### config.mk
export PLATFORM = ihp-sg13g2
export DESIGN_NAME = te_channel_ctrl
export DESIGN_NICKNAME = d
export VERILOG_FILES = /design/src/rtl/te_ctrl_pkg.sv /design/src/rtl/te_recip_div.sv /design/src/rtl/te_channel_ctrl.sv
export SDC_FILE = /design/constraint.sdc
export NUM_CORES = 1
export LEC_CHECK = 0
export BUFFER_PORTS_ARGS = -buffer_cell sg13g2_buf_2
export CORE_UTILIZATION = 54
export CTS_BUF_LIST = sg13g2_buf_8 sg13g2_buf_16
export CTS_CLUSTER_DIAMETER = 120
export DETAILED_ROUTE_END_ITERATION = 8
export MAX_ROUTING_LAYER = Metal4
export PLACE_DENSITY = 0.78
export SLEW_MARGIN = 20
export SYNTH_ARGS = -nofsm -noshare
export SYNTH_HDL_FRONTEND = slang
export SYNTH_SLANG_ARGS = --single-unit
### constraint.sdc
create_clock -name clk -period 1.9 [get_ports clk]
set_clock_uncertainty 0.1 [all_clocks]
set_input_delay 0.285 -clock clk [delete_from_list [all_inputs] [get_ports clk]]
set_output_delay 0.285 -clock clk [all_outputs]
set_load 0.01 [all_outputs]
### src/rtl/te_ctrl_pkg.sv
// Shared types and constants for the transmission-estimation channel controller.
// Contents: FSM state enum, channel-select codes, reciprocal constants,
// atmospheric-light triple payload and the minimum-channel helper.
package te_ctrl_pkg;

    localparam int unsigned A_W   = 8;
    localparam int unsigned SEL_W = 2;

    typedef enum logic [1:0] {
        IDLE = 2'd0,
        CMP  = 2'd1,
        DIV  = 2'd2,
        DONE = 2'd3
    } state_t;

    localparam logic [SEL_W-1:0] SEL_R = 2'b00;
    localparam logic [SEL_W-1:0] SEL_G = 2'b01;
    localparam logic [SEL_W-1:0] SEL_B = 2'b10;

    localparam logic [15:0] INV_SAT   = 16'hFFFF;
    localparam logic [16:0] RECIP_NUM = 17'h10000;

    // Atmospheric light triple as delivered by the estimator.
    typedef struct packed {
        logic [A_W-1:0] r;
        logic [A_W-1:0] g;
        logic [A_W-1:0] b;
    } a_triple_t;

    // Minimum channel: which channel and its value.
    typedef struct packed {
        logic [SEL_W-1:0] sel;
        logic [A_W-1:0]   val;
    } min_t;

    // Strict less-than so ties keep the lower index (R over G over B).
    function automatic min_t find_min(input a_triple_t a);
        min_t m;
        m.sel = SEL_R;
        m.val = a.r;
        if (a.g < m.val) begin
            m.sel = SEL_G;
            m.val = a.g;
        end
        if (a.b < m.val) begin
            m.sel = SEL_B;
            m.val = a.b;
        end
        return m;
    endfunction

endpackage

### src/rtl/te_recip_div.sv
// Serial restoring divider: RECIP_NUM / divisor, one quotient bit per cycle.
// Ports:
//   clk, rst_n      clock, async active-low reset
//   start           load operands (divisor sampled on this edge)
//   divisor[7:0]    8-bit divisor
//   done            high during the final iteration cycle; quotient is
//                   valid from the following cycle
//   quotient[15:0]  saturated quotient
module te_recip_div
    import te_ctrl_pkg::*;
#(
    parameter int unsigned DIV_W = 17,
    parameter int unsigned INV_W = 16
) (
    input  logic             clk,
    input  logic             rst_n,
    input  logic             start,
    input  logic [A_W-1:0]   divisor,
    output logic             done,
    output logic [INV_W-1:0] quotient
);

    localparam int unsigned CNT_W = $clog2(DIV_W + 1);

    logic [A_W-1:0]   r_div;
    logic [A_W-1:0]   r_rem;
    logic [DIV_W-1:0] r_dvd;
    logic [DIV_W-1:0] r_quo;
    logic [CNT_W-1:0] r_cnt;
    logic             r_done;
    logic [INV_W-1:0] r_quotient;

    logic [A_W:0]     w_trial;
    logic             w_ge;
    logic [A_W-1:0]   w_diff;
    logic [A_W-1:0]   w_rem_next;
    logic [DIV_W-1:0] w_quo_next;
    logic [CNT_W-1:0] w_cnt_next;
    logic             w_last;

    // One restoring step: shift in next dividend bit, subtract if it fits.
    // The remainder stays below the divisor, so the difference fits in A_W bits.
    assign w_trial    = {r_rem, r_dvd[DIV_W-1]};
    assign w_ge       = (w_trial >= {1'b0, r_div});
    assign w_diff     = A_W'(w_trial - {1'b0, r_div});
    assign w_rem_next = w_ge ? w_diff : w_trial[A_W-1:0];
    assign w_quo_next = {r_quo[DIV_W-2:0], w_ge};
    assign w_last     = (r_cnt == CNT_W'(1));

    always_comb begin
        w_cnt_next = r_cnt;
        if (start) begin
            w_cnt_next = CNT_W'(DIV_W);
        end else if (r_cnt != '0) begin
            w_cnt_next = r_cnt - CNT_W'(1);
        end
    end

    // Iteration registers.
    always_ff @(posedge clk or negedge rst_n) begin
        if (!rst_n) begin
            r_div      <= '0;
            r_rem      <= '0;
            r_dvd      <= '0;
            r_quo      <= '0;
            r_cnt      <= '0;
            r_done     <= 1'b0;
            r_quotient <= INV_W'(INV_SAT);
        end else begin
            r_cnt  <= w_cnt_next;
            r_done <= (w_cnt_next == CNT_W'(1));
            if (start) begin
                r_div <= divisor;
                r_rem <= '0;
                r_dvd <= DIV_W'(RECIP_NUM);
                r_quo <= '0;
            end else if (r_cnt != '0) begin
                r_rem <= w_rem_next;
                r_dvd <= {r_dvd[DIV_W-2:0], 1'b0};
                r_quo <= w_quo_next;
                // Final step: saturate anything that overflows INV_W bits.
                if (w_last) begin
                    r_quotient <= (|w_quo_next[DIV_W-1:INV_W]) ? INV_W'(INV_SAT)
                                                               : w_quo_next[INV_W-1:0];
                end
            end
        end
    end

    assign done     = r_done;
    assign quotient = r_quotient;

endmodule

### src/rtl/te_channel_ctrl.sv
// Per-frame configuration controller for transmission estimation.
// Finds the minimum atmospheric-light channel, computes its reciprocal and
// commits {sel, inv_ac} only at a frame boundary (double-buffered).
// Ports:
//   clk, rst_n          clock, async active-low reset
//   a_valid/a_ready     triple handshake; a_r/a_g/a_b per-channel light
//   frame_start         first-pixel pulse; commits a pending configuration
//   sel                 active channel select (00 R, 01 G, 10 B)
//   inv_ac              active reciprocal Q0.16, saturated
//   cfg_valid           a configuration has been committed since reset
//   busy                processing a triple
module te_channel_ctrl
    import te_ctrl_pkg::*;
#(
    parameter int unsigned DIV_W = 17,
    parameter int unsigned INV_W = 16
) (
    input  logic             clk,
    input  logic             rst_n,
    input  logic             a_valid,
    output logic             a_ready,
    input  logic [A_W-1:0]   a_r,
    input  logic [A_W-1:0]   a_g,
    input  logic [A_W-1:0]   a_b,
    input  logic             frame_start,
    output logic [SEL_W-1:0] sel,
    output logic [INV_W-1:0] inv_ac,
    output logic             cfg_valid,
    output logic             busy
);

    state_t           r_state;
    state_t           w_state_next;

    a_triple_t        r_a;
    logic [SEL_W-1:0] r_sel_next;
    logic             r_bypass;
    logic [SEL_W-1:0] r_shadow_sel;
    logic [INV_W-1:0] r_shadow_inv;
    logic             r_pending;
    logic [SEL_W-1:0] r_sel;
    logic [INV_W-1:0] r_inv;
    logic             r_cfg_valid;
    logic             r_a_ready;
    logic             r_busy;

    min_t             w_min;
    logic             w_accept;
    logic             w_div_start;
    logic             w_div_done;
    logic [INV_W-1:0] w_div_quo;
    logic             w_commit;

    assign w_min    = find_min(r_a);
    assign w_commit = frame_start && r_pending;

    te_recip_div #(
        .DIV_W (DIV_W),
        .INV_W (INV_W)
    ) u_div (
        .clk      (clk),
        .rst_n    (rst_n),
        .start    (w_div_start),
        .divisor  (w_min.val),
        .done     (w_div_done),
        .quotient (w_div_quo)
    );

    // State register.
    always_ff @(posedge clk or negedge rst_n) begin
        if (!rst_n) begin
            r_state <= IDLE;
        end else begin
            r_state <= w_state_next;
        end
    end

    // Next-state and control strobes.
    always_comb begin
        w_state_next = r_state;
        w_accept     = 1'b0;
        w_div_start  = 1'b0;
        case (r_state)
            IDLE: begin
                if (a_valid && r_a_ready) begin
                    w_accept     = 1'b1;
                    w_state_next = CMP;
                end
            end
            CMP: begin
                // Divisors 0 and 1 would overflow Q0.16; skip the divider.
                if (w_min.val <= A_W'(1)) begin
                    w_state_next = DONE;
                end else begin
                    w_div_start  = 1'b1;
                    w_state_next = DIV;
                end
            end
            DIV: begin
                if (w_div_done) begin
                    w_state_next = DONE;
                end
            end
            DONE: begin
                w_state_next = IDLE;
            end
            default: begin
                w_state_next = IDLE;
            end
        endcase
    end

    // Operand capture, shadow and commit registers.
    always_ff @(posedge clk or negedge rst_n) begin
        if (!rst_n) begin
            r_a          <= '0;
            r_sel_next   <= SEL_R;
            r_bypass     <= 1'b0;
            r_shadow_sel <= SEL_R;
            r_shadow_inv <= INV_W'(INV_SAT);
            r_pending    <= 1'b0;
            r_sel        <= SEL_R;
            r_inv        <= INV_W'(INV_SAT);
            r_cfg_valid  <= 1'b0;
            r_a_ready    <= 1'b1;
            r_busy       <= 1'b0;
        end else begin
            r_a_ready <= (w_state_next == IDLE);
            r_busy    <= (w_state_next != IDLE);

            if (w_accept) begin
                r_a <= '{r: a_r, g: a_g, b: a_b};
            end

            if (r_state == CMP) begin
                r_sel_next <= w_min.sel;
                r_bypass   <= (w_min.val <= A_W'(1));
            end

            // Commit samples the shadow before this edge's DONE update.
            if (w_commit) begin
                r_sel       <= r_shadow_sel;
                r_inv       <= r_shadow_inv;
                r_cfg_valid <= 1'b1;
            end

            // Shadow pair is written together; a fresh result re-arms pending.
            if (r_state == DONE) begin
                r_shadow_sel <= r_sel_next;
                r_shadow_inv <= r_bypass ? INV_W'(INV_SAT) : w_div_quo;
                r_pending    <= 1'b1;
            end else if (w_commit) begin
                r_pending    <= 1'b0;
            end
        end
    end

    assign a_ready   = r_a_ready;
    assign busy      = r_busy;
    assign sel       = r_sel;
    assign inv_ac    = r_inv;
    assign cfg_valid = r_cfg_valid;

endmodule

==> flow_metrics.tcl, run 1 <==
set metrics [dict create \
    syn_area_um2 11090 \
    cts.sinks 124 \
    utilization_pct 70.42 \
    totalWireLength_um 20770 \
    critPathKind "reg2reg" \
    holdPathEnd "r_a[19]" \
    slew_violations 0 \
    cp.required_ns 2.04 \
    fmax_ghz 0.4854 \
    period_minus_slack_ns 2.060 \
    grt_use_total_pct 12.26 \
    crit_top_cell "buf_1" \
    place_congestion 0.6082 \
    cellPowerDensity_nw_per_um2 992.2 \
    tap-cell-count 0 \
    rr_worst_depth 13 \
    grt_max_degree 17 \
    clockRootBuffer "buf_8" \
    grt_pass1_vias 5101 \
    ctsLongestPathBuffers 3 \
    setup_viol 58 \
    path_cells "nor2b_2 > buf_1 > o21ai_1 > buf_1 > or2_1 > mux2_1 > and3_2 > a221oi_1 > buf_1 > a221oi_1 > buf_1 > mux2_1 > mux2_1" \
    stdcell_count 808 \
    postRouteAntennaNets 0 \
    finalHoldViolations 0 \
    dp_cells 728 \
    start_kind "flop" \
    port_buffers 48 \
    maxSlewHeadroom_pct 88.22 \
    place_ws_ns -0.2353 \
    synth_seq_cells 124 \
    period_share_pct 108.4 \
    dr_total_vias 5037 \
    crit_family "multiplexers" \
    cp_num_buf_inv 4 \
    leakage_nw 506.4 \
    hp-start "a_r[3]" \
    rows 37 \
    synthDistinctLibCells 35 \
    cts_tree "done" \
    violations "max-fanout violations, negative setup slack" \
    crit_path_max_fanout 4 \
    initial_core_util_pct 55.61 \
    ys_seq_area_share_pct 54.79 \
    core_area_um2 19940 \
    cts_buffers 49 \
    path_clk_slew_ns 0.02 \
    insertion_delay_ns 0.36 \
    final_cell_area_um2 14040 \
    ios 49 \
    drcViolationCount 0 \
    drt_iter0_drc 491 \
    fin_nets 834 \
    drv_fanout 1 \
    syn_inst 612 \
    overflow 0 \
    setup_ws_ns -0.1603 \
    synthFlopType "dfrbpq_1" \
    tightest_slew_ns 0.2953 \
    dieHeight_um 178.3 \
    cap_violations 0 \
    area_growth_pct 26.62 \
    die_x_um 178.3 \
    cp.arrival_ns 2.20 \
    total_power_mw 13.93 \
    slowest_delay_ns 0.18 \
    cts_max_level 5 \
    end_kind "flop" \
    rsz0062_at_grt "true" \
    reg2reg_to "u_div.r_div[5]" \
    syn_area_per_cell_um2 18.12 \
    status "complete, but fails checks" \
    routed_via_density 6.234 \
    dieArea_um2 31790 \
    hold_depth 2 \
    hp-class "in2reg" \
    diodes 0 \
    peakVddDrop_v 0.01582 \
    cp_slowest_cell "dfrbpq_1" \
    grt_pass1_wl_um 32900 \
    syn-num-nets 640 \
    rr_startpoint "r_a[15]" \
    placed_cell_area_um2 12030 \
    totalNegativeSetupSlack_ns -6.305 \
    post_drt_wl_per_cell_um 25.70 \
    antenna_found_initial 0 \
    holdWs_ns 0.01789 \
    r2r_slack_ns -0.16 \
    place_hpwl_um 13700 \
    yosysWarnings 1 \
    drive_gt1_share_pct 18.07 \
    dr.pass1.iters 5 \
]
how the worst max path moves through the flow:
stage	startpoint	cells past startpoint	endpoint	slack [ns]
global placement	r_a[11]	11	u_div.done	-0.14
floorplan	r_a[11]	13	u_div.quotient[10]	-0.19
detailed placement	r_a[11]	11	u_div.done	-0.24
finish	r_a[15]	13	u_div.r_div[5]	-0.16
CTS	r_a[17]	13	u_div.quotient[14]	-0.11
global route	r_a[15]	13	u_div.r_div[1]	-0.29
cell families after synthesis:
logic type / count (synthesis) / share of synthesized area [%]
AO/OA/AOI/OAI: 113 / 10.08
buffers and inverters: 82 / 5.842
multiplexers: 74 / 12.11
XOR/XNOR: 11 / 1.440
AND/OR/NAND/NOR: 208 / 15.74
flip-flops: 124 / 54.79
registers in the layout (all words and copies together) (netlist names):
| register | flops |
|---|---|
| u_div.r_cnt | 5 |
| cfg_valid | 1 |
| r_shadow_sel | 2 |
| u_div.quotient | 16 |
| u_div.done | 1 |
| sel | 2 |
| u_div.r_rem | 8 |
| r_a | 24 |
| u_div.r_dvd | 1 |
| r_pending | 1 |
| busy | 1 |
| r_sel_next | 2 |
| u_div.r_quo | 16 |
| r_bypass | 1 |
| r_state | 2 |
| u_div.r_div | 8 |
| r_shadow_inv | 16 |
| a_ready | 1 |
| inv_ac | 16 |
metal layers:
metal	share of wire, %	routed length [um]	global-route usage (%)
Metal2	55	11520	24.11
Metal3	40	8243	12.34
Metal4	4.8	1006	0.3131
Metal5	0	0	-
placed cells by master, fill, tap and decap left out, types with 3 or more instances in the layout:
cell / instances
a21oi_2: 6
o21ai_1: 58
nor2b_1: 13
and2_1: 6
nor2_2: 5
mux2_1: 74
nand2b_1: 24
buf_8: 40
nand3_1: 3
nor3_1: 11
or2_1: 8
buf_16: 17
nor2_1: 33
a221oi_1: 11
buf_2: 66
or4_1: 3
nand2_1: 83
inv_1: 42
buf_1: 92
nand3b_1: 3
a21oi_1: 28
a22oi_1: 5
dfrbpq_1: 121
dlygate4sd3_1: 18
a21o_1: 5
nor4_1: 5
dfrbpq_2: 3
xnor2_1: 10
what timing repair did:
action	in CTS	in global routing
endpoints found under the hold margin	11	7
endpoints found under the setup margin	58	59
resized for setup	14	10
pin swaps	9	13
hold buffers	11	7
setup buffers	8	4
Yosys cell counts, drive strengths merged (8+ instances only):
master	count	area (um2)
nand2b	25	226.8
or2	8	72.58
a21oi	34	313.9
mux2	74	1343
a221oi	11	159.7
xnor2	10	145.2
buf	42	426.4
o21ai	58	526.2
nor2	38	279.4
nand2	83	602.4
inv	40	221.4
nor3	11	99.79
dfrbpq	124	6075
nor2b	15	139.7
cell type report:
| class | count | area, um2 |
|---|---|---|
| clock buffer | 49 | 1504 |
| clock inverter | 4 | 21.77 |
| fill | 794 | 5899 |
| inverter | 40 | 221.4 |
| timing repair buffer | 185 | 1785 |
| sequential | 124 | 6080 |
| multi-input combinational | 406 | 4427 |
report_power, final:
part	internal, mW	switching, mW
Combinational	2.39	2.25
Sequential	5.21	0.587
Clock	2.50	0.999
Total	10.1	3.84
Note: power is estimated with default switching activity, not from simulation.
==> inputs of run 2 (changes only) <==
Settings changed: CORE_UTILIZATION 54 to 55, PLACE_DENSITY 0.78 to 0.77.
Clock period 1.9 ns to 2.2 ns, I/O delays scaled along.
==> run 2 against run 1 <==
  * The flow finishes with violations (max-fanout violations)
  * Register-to-register slack improved by 0.19 ns
  * Wire length decreased by 8.9%
  * Largest cell class unchanged
  * Global-route usage decreased by 0.73 points
  * Critical path type unchanged
  * Combinational power decreased by 19%
  * Hold slack improved by 0.015 ns
  * Critical path depth unchanged
  * Clock-buffer cell count unchanged
==> flow_metrics.tcl, run 2 (same netlist as run 1, synthesis figures left out) <==
set metrics [dict create \
    status "complete, but fails checks" \
    violations "max-fanout violations" \
    drive_gt1_share_pct 17.84 \
    grt_pass1_vias 4786 \
    critPathKind "reg2reg" \
    tightest_slew_ns 0.5699 \
    insertion_delay_ns 0.36 \
    crit_path_max_fanout 6 \
    cts.sinks 124 \
    dr.pass1.iters 4 \
    diodes 0 \
    slowest_delay_ns 0.25 \
    routed_via_density 6.143 \
    rsz0062_at_grt "true" \
    ios 49 \
    period_share_pct 98.82 \
    port_buffers 48 \
    clockRootBuffer "buf_8" \
    largest_reg_flops 24 \
    ctsLongestPathBuffers 3 \
    cp_slowest_cell "a221oi_1" \
    crit_top_cell "o21ai_1" \
    grt_max_degree 17 \
    place_ws_ns -0.09410 \
    r2r_slack_ns 0.03 \
    highest-signal-layer "Metal4" \
    post_drt_wl_per_cell_um 24.63 \
    drv_fanout 1 \
    period_minus_slack_ns 2.174 \
    peakVddDrop_v 0.006237 \
    grt_pass1_wl_um 30770 \
    rr_worst_depth 13 \
    cp.required_ns 2.34 \
    stdcell_count 768 \
    cellPowerDensity_nw_per_um2 871.3 \
    cts_tree "done" \
    dieHeight_um 177.0 \
    fmax_ghz 0.4600 \
    cp_num_buf_inv 5 \
    place_congestion 0.6163 \
    hp-start "a_b[2]" \
    final_cell_area_um2 13550 \
    rr_startpoint "r_a[17]" \
    totalWireLength_um 18920 \
    route.metal3.wl_um 7985 \
    drt-metal2-wl_um 10420 \
    cts_buffers 49 \
    drcViolationCount 0 \
    dp_cells 695 \
    cp-startpoint "r_a[17]" \
    hp-class "in2reg" \
    tap-cell-count 0 \
    fin_nets 794 \
    top_register "r_a" \
    path_clk_slew_ns 0.02 \
    drt_iter0_drc 280 \
    crit_family "compound AO/OA/AOI/OAI gates" \
    placed_cell_area_um2 11680 \
    setup_ws_ns 0.02606 \
    cp.arrival_ns 2.31 \
    dieArea_um2 31320 \
    final_cell_mix "dfrbpq_1 (118), nand2_1 (83), mux2_1 (73), buf_1 (73), buf_2 (62)" \
    crit_path_end "u_div.quotient[6]" \
    fillerInstances 819 \
    overflow 0 \
    final_common_cell "dfrbpq_1" \
    place_hpwl_um 13300 \
    cts_max_level 5 \
    holdWs_ns 0.03242 \
    die_x_um 177.0 \
    finalHoldViolations 0 \
    end_kind "flop" \
    wl_metal4_um 518 \
    core_area_um2 19800 \
    rows 37 \
    cap_violations 0 \
    antenna_found_initial 0 \
    setup_viol 0 \
    maxSlewHeadroom_pct 77.27 \
    postRouteAntennaNets 0 \
    start_kind "flop" \
    dr_total_vias 4718 \
    leakage_nw 515.8 \
    slew_violations 0 \
    reg2reg_to "u_div.quotient[6]" \
    multiInputGateArea_um2 4384 \
    path_cells "inv_4 > buf_1 > o21ai_1 > a221oi_1 > o21ai_1 > buf_2 > mux2_1 > a221oi_1 > a21oi_2 > o21ai_1 > buf_4 > buf_1 > mux2_1" \
    final-seq-area_um2 6086 \
    grt_use_total_pct 11.54 \
    initial_core_util_pct 55.99 \
    cp_num_cells 13 \
    area_growth_pct 22.19 \
]
==> run 2: changes by cell type in the layout (fill, tap and decap cells not counted), moves of 2 or more <==
cell,change
a21oi_2,-5
dlygate4sd3_1,-17
a21oi_1,+5
nor2_1,+3
buf_2,-4
dfrbpq_1,-3
inv_4,+2
dfrbpq_2,+3
buf_1,-19
nor2_2,-3
inv_2,-2
==> run 2: timing repair <==
item | 4_1_cts | 5_1_grt
endpoints found under the setup margin | 37 | 56
setup buffers | 7 | 13
hold endpoints to repair | 0 | 1
pin swaps | 5 | 6
hold buffers | 0 | 1
resized for setup | 2 | 35
==> run 2: stage by stage <==
stage / util (%) / total power [mW] / TNS [ns]
2_1_floorplan: - / 7.633 / 0
3_3_place_gp: 59.00 / 8.291 / 0
3_5_place_dp: 59.00 / 8.454 / -1.155
4_1_cts: 67.01 / 11.58 / 0
5_1_grt: 68.41 / 12.44 / -2.741
6_report: 68.41 / 11.80 / 0
==> run 2: routing by layer <==
| metal | track usage, % | up-vias |
|---|---|---|
| Metal5 | - | - |
| Metal4 | 0 | 0 |
| Metal3 | 12.42 | 111 |
| Metal2 | 21.93 | 2129 |
| Metal1 | - | 2478 |
==> run 2: power by group <==
group | internal, mW | switching, mW | total [mW]
logic | 1.97 | 1.80 | 3.76
registers | 4.51 | 0.526 | 5.03
clock network | 2.15 | 0.851 | 3.01
total | 8.63 | 3.18 | 11.8
==> run 2: how the worst min path moves through the flow <==
stage | slack (ns) | depth (start not counted) | end
global route | 0.02 | 3 | r_a[2]
global placement | 0.17 | 2 | r_shadow_inv[8]
finish | 0.03 | 3 | r_a[2]
floorplan | 0.16 | 2 | r_shadow_inv[0]
CTS | 0.007 | 2 | r_pending
detailed placement | 0.18 | 1 | cfg_valid
==> run 2: final cells by class <==
type	instances	share of cell area, %
Inverter	40	1.687
Clock inverter	4	0.1607
Multi-Input combinational cell	406	32.36
Timing Repair Buffer	145	9.776
Clock buffer	49	11.10
Sequential cell	124	44.92
==> run 2: worst register-to-register path: cells and delay by family (launching register included) <==
| family | cells | stage delay (ns) |
|---|---|---|
| AOI/OAI and AO/OA | 6 | 0.94 |
| buffers and inverters | 5 | 0.51 |
| muxes | 2 | 0.32 |
| DFF | 1 | 0.19 |
==> inputs of run 3 (changes only) <==
Settings changed: RECOVER_POWER set to 50.
==> run 3 against run 2 <==
  * The flow still finishes with violations (max-fanout violations)
  * Wire length fell by 0.14%
  * Register-to-register slack hardly changed
  * Total power hardly changed
  * Non-clock buffer count stayed put
  * Die area stayed put
  * Clock power barely moved
  * Cell count stayed put
  * Hold slack barely moved
  * Combinational power barely moved
  * Sequential share of layout area about the same
==> flow_metrics.tcl, run 3 (same netlist as run 1, synthesis figures left out) <==
set metrics [dict create \
    ios 49 \
    drt_iter0_drc 289 \
    cap_violations 0 \
    overflow 0 \
    slew_violations 0 \
    rows 37 \
    cts_tree "done" \
    place_hpwl_um 13300 \
    fillerInstances 823 \
    drv_fanout 1 \
    cts.sinks 124 \
    ctsLongestPathBuffers 3 \
    cts_max_level 5 \
    final_cell_mix "dfrbpq_1 (118), nand2_1 (83), buf_1 (78)" \
    peakVddDrop_v 0.006236 \
    diodes 0 \
    stdcell_count 768 \
    cp.arrival_ns 2.30 \
    grt_use_metal2_pct 21.93 \
    totalWireLength_um 18890 \
    gr-usage-metal3_pct 12.42 \
    top_register "r_a" \
    cellPowerDensity_nw_per_um2 871.3 \
    grt_pass1_vias 4786 \
    grt_pass1_wl_um 30770 \
    tap-cell-count 0 \
    cp.required_ns 2.34 \
    grt_use_metal4_pct 0 \
    routed_via_density 6.132 \
    core_area_um2 19800 \
    end_kind "flop" \
    dr.pass1.iters 5 \
    antenna_found_initial 0 \
    die_x_um 177.0 \
    violations "max-fanout violations" \
    grt_max_degree 17 \
    status "complete, but fails checks" \
    largest_reg_flops 24 \
    area_growth_pct 22.11 \
    busiest_layer "Metal2" \
    final_common_cell "dfrbpq_1" \
    dieArea_um2 31320 \
    initial_core_util_pct 55.99 \
    fmax_ghz 0.4616 \
    cts_buffers 49 \
    crit_path_max_fanout 6 \
    grt_use_total_pct 11.54 \
    dp_cells 695 \
    rsz0062_at_grt "true" \
    period_minus_slack_ns 2.167 \
    post_drt_wl_per_cell_um 24.60 \
    drive_gt1_share_pct 17.19 \
    utilization_pct 68.36 \
    port_buffers 48 \
    place_ws_ns -0.09410 \
    clockRootBuffer "buf_8" \
    dr_total_vias 4709 \
    path_clk_slew_ns 0.02 \
    drcViolationCount 0 \
    postRouteAntennaNets 0 \
    period_share_pct 98.48 \
    insertion_delay_ns 0.36 \
    hp-class "in2reg" \
    maxSlewHeadroom_pct 77.43 \
    place_congestion 0.6163 \
    start_kind "flop" \
    total_power_mw 11.80 \
    critPathKind "reg2reg" \
    fin_nets 794 \
    leakage_nw 515.4 \
    dieHeight_um 177.0 \
    setup_ws_ns 0.03340 \
    setup_viol 0 \
    tightest_slew_ns 0.5660 \
    finalHoldViolations 0 \
]
## run 3: routing by layer
metal / part of all wire, % / up-vias / wire length, um
Metal5: 0 / - / 0
Metal4: 3.0 / 0 / 559
Metal3: 42 / 119 / 7964
Metal2: 55 / 2110 / 10370
Metal1: - / 2480 / -
## run 3: report_power, final
part / total [mW] / switching, mW / internal (mW)
registers: 5.03 / 0.527 / 4.51
clock network: 3.00 / 0.849 / 2.15
logic: 3.76 / 1.79 / 1.96
total: 11.8 / 3.17 / 8.63
## run 3: per-stage QoR
step / setup TNS, ns / hold WS [ns] / area (um2)
after floorplan: 0 / 0.1619 / 11090
after global placement: 0 / 0.1739 / 11680
after detailed placement: -1.155 / 0.1756 / 11680
after CTS: 0 / 0.007295 / 13270
after global routing: -2.741 / 0.02229 / 13540
final: 0 / 0.03215 / 13540
## run 3: path summary, 6_finish.rpt
path                                       start                end  slack [ns]  cells after the start
worst max register to register           r_a[17]  u_div.quotient[6]        0.03                     13
worst max-delay path                     r_a[17]  u_div.quotient[6]        0.03                     13
worst min register to register  r_shadow_inv[12]   r_shadow_inv[12]        0.18                      2
max in group asynchronous                  rst_n    r_shadow_sel[0]        1.04                      4
min in group asynchronous                  rst_n    u_div.r_quo[10]        0.20                      1
worst min-delay path                      a_b[2]             r_a[2]        0.03                      3
## run 3: timing repair
item / 4_1_cts / 5_1_grt
hold buffers: 0 / 1
setup endpoints to repair: 37 / 56
setup buffers: 7 / 13
gates resized for setup: 2 / 35
pin swaps: 5 / 6
hold endpoints to repair: 0 / 1
## run 3: critical path, stage by stage (launching register included)
cell	delay [ns]
dfrbpq_2	0.19
inv_4	0.03
buf_1	0.11
o21ai_1	0.08
a221oi_1	0.25
o21ai_1	0.10
buf_2	0.11
mux2_1	0.16
a221oi_1	0.23
a21oi_2	0.13
o21ai_1	0.14
buf_4	0.17
buf_1	0.09
mux2_1	0.16
## run 3: layout make-up
class / instances / area (um2) / share of cell area [%]
Sequential cell: 124 / 6086 / 44.95
Inverter: 40 / 228.6 / 1.689
Clock buffer: 49 / 1504 / 11.11
Clock inverter: 4 / 21.77 / 0.1608
Multi-Input combinational cell: 406 / 4384 / 32.38
Timing Repair Buffer: 145 / 1315 / 9.716
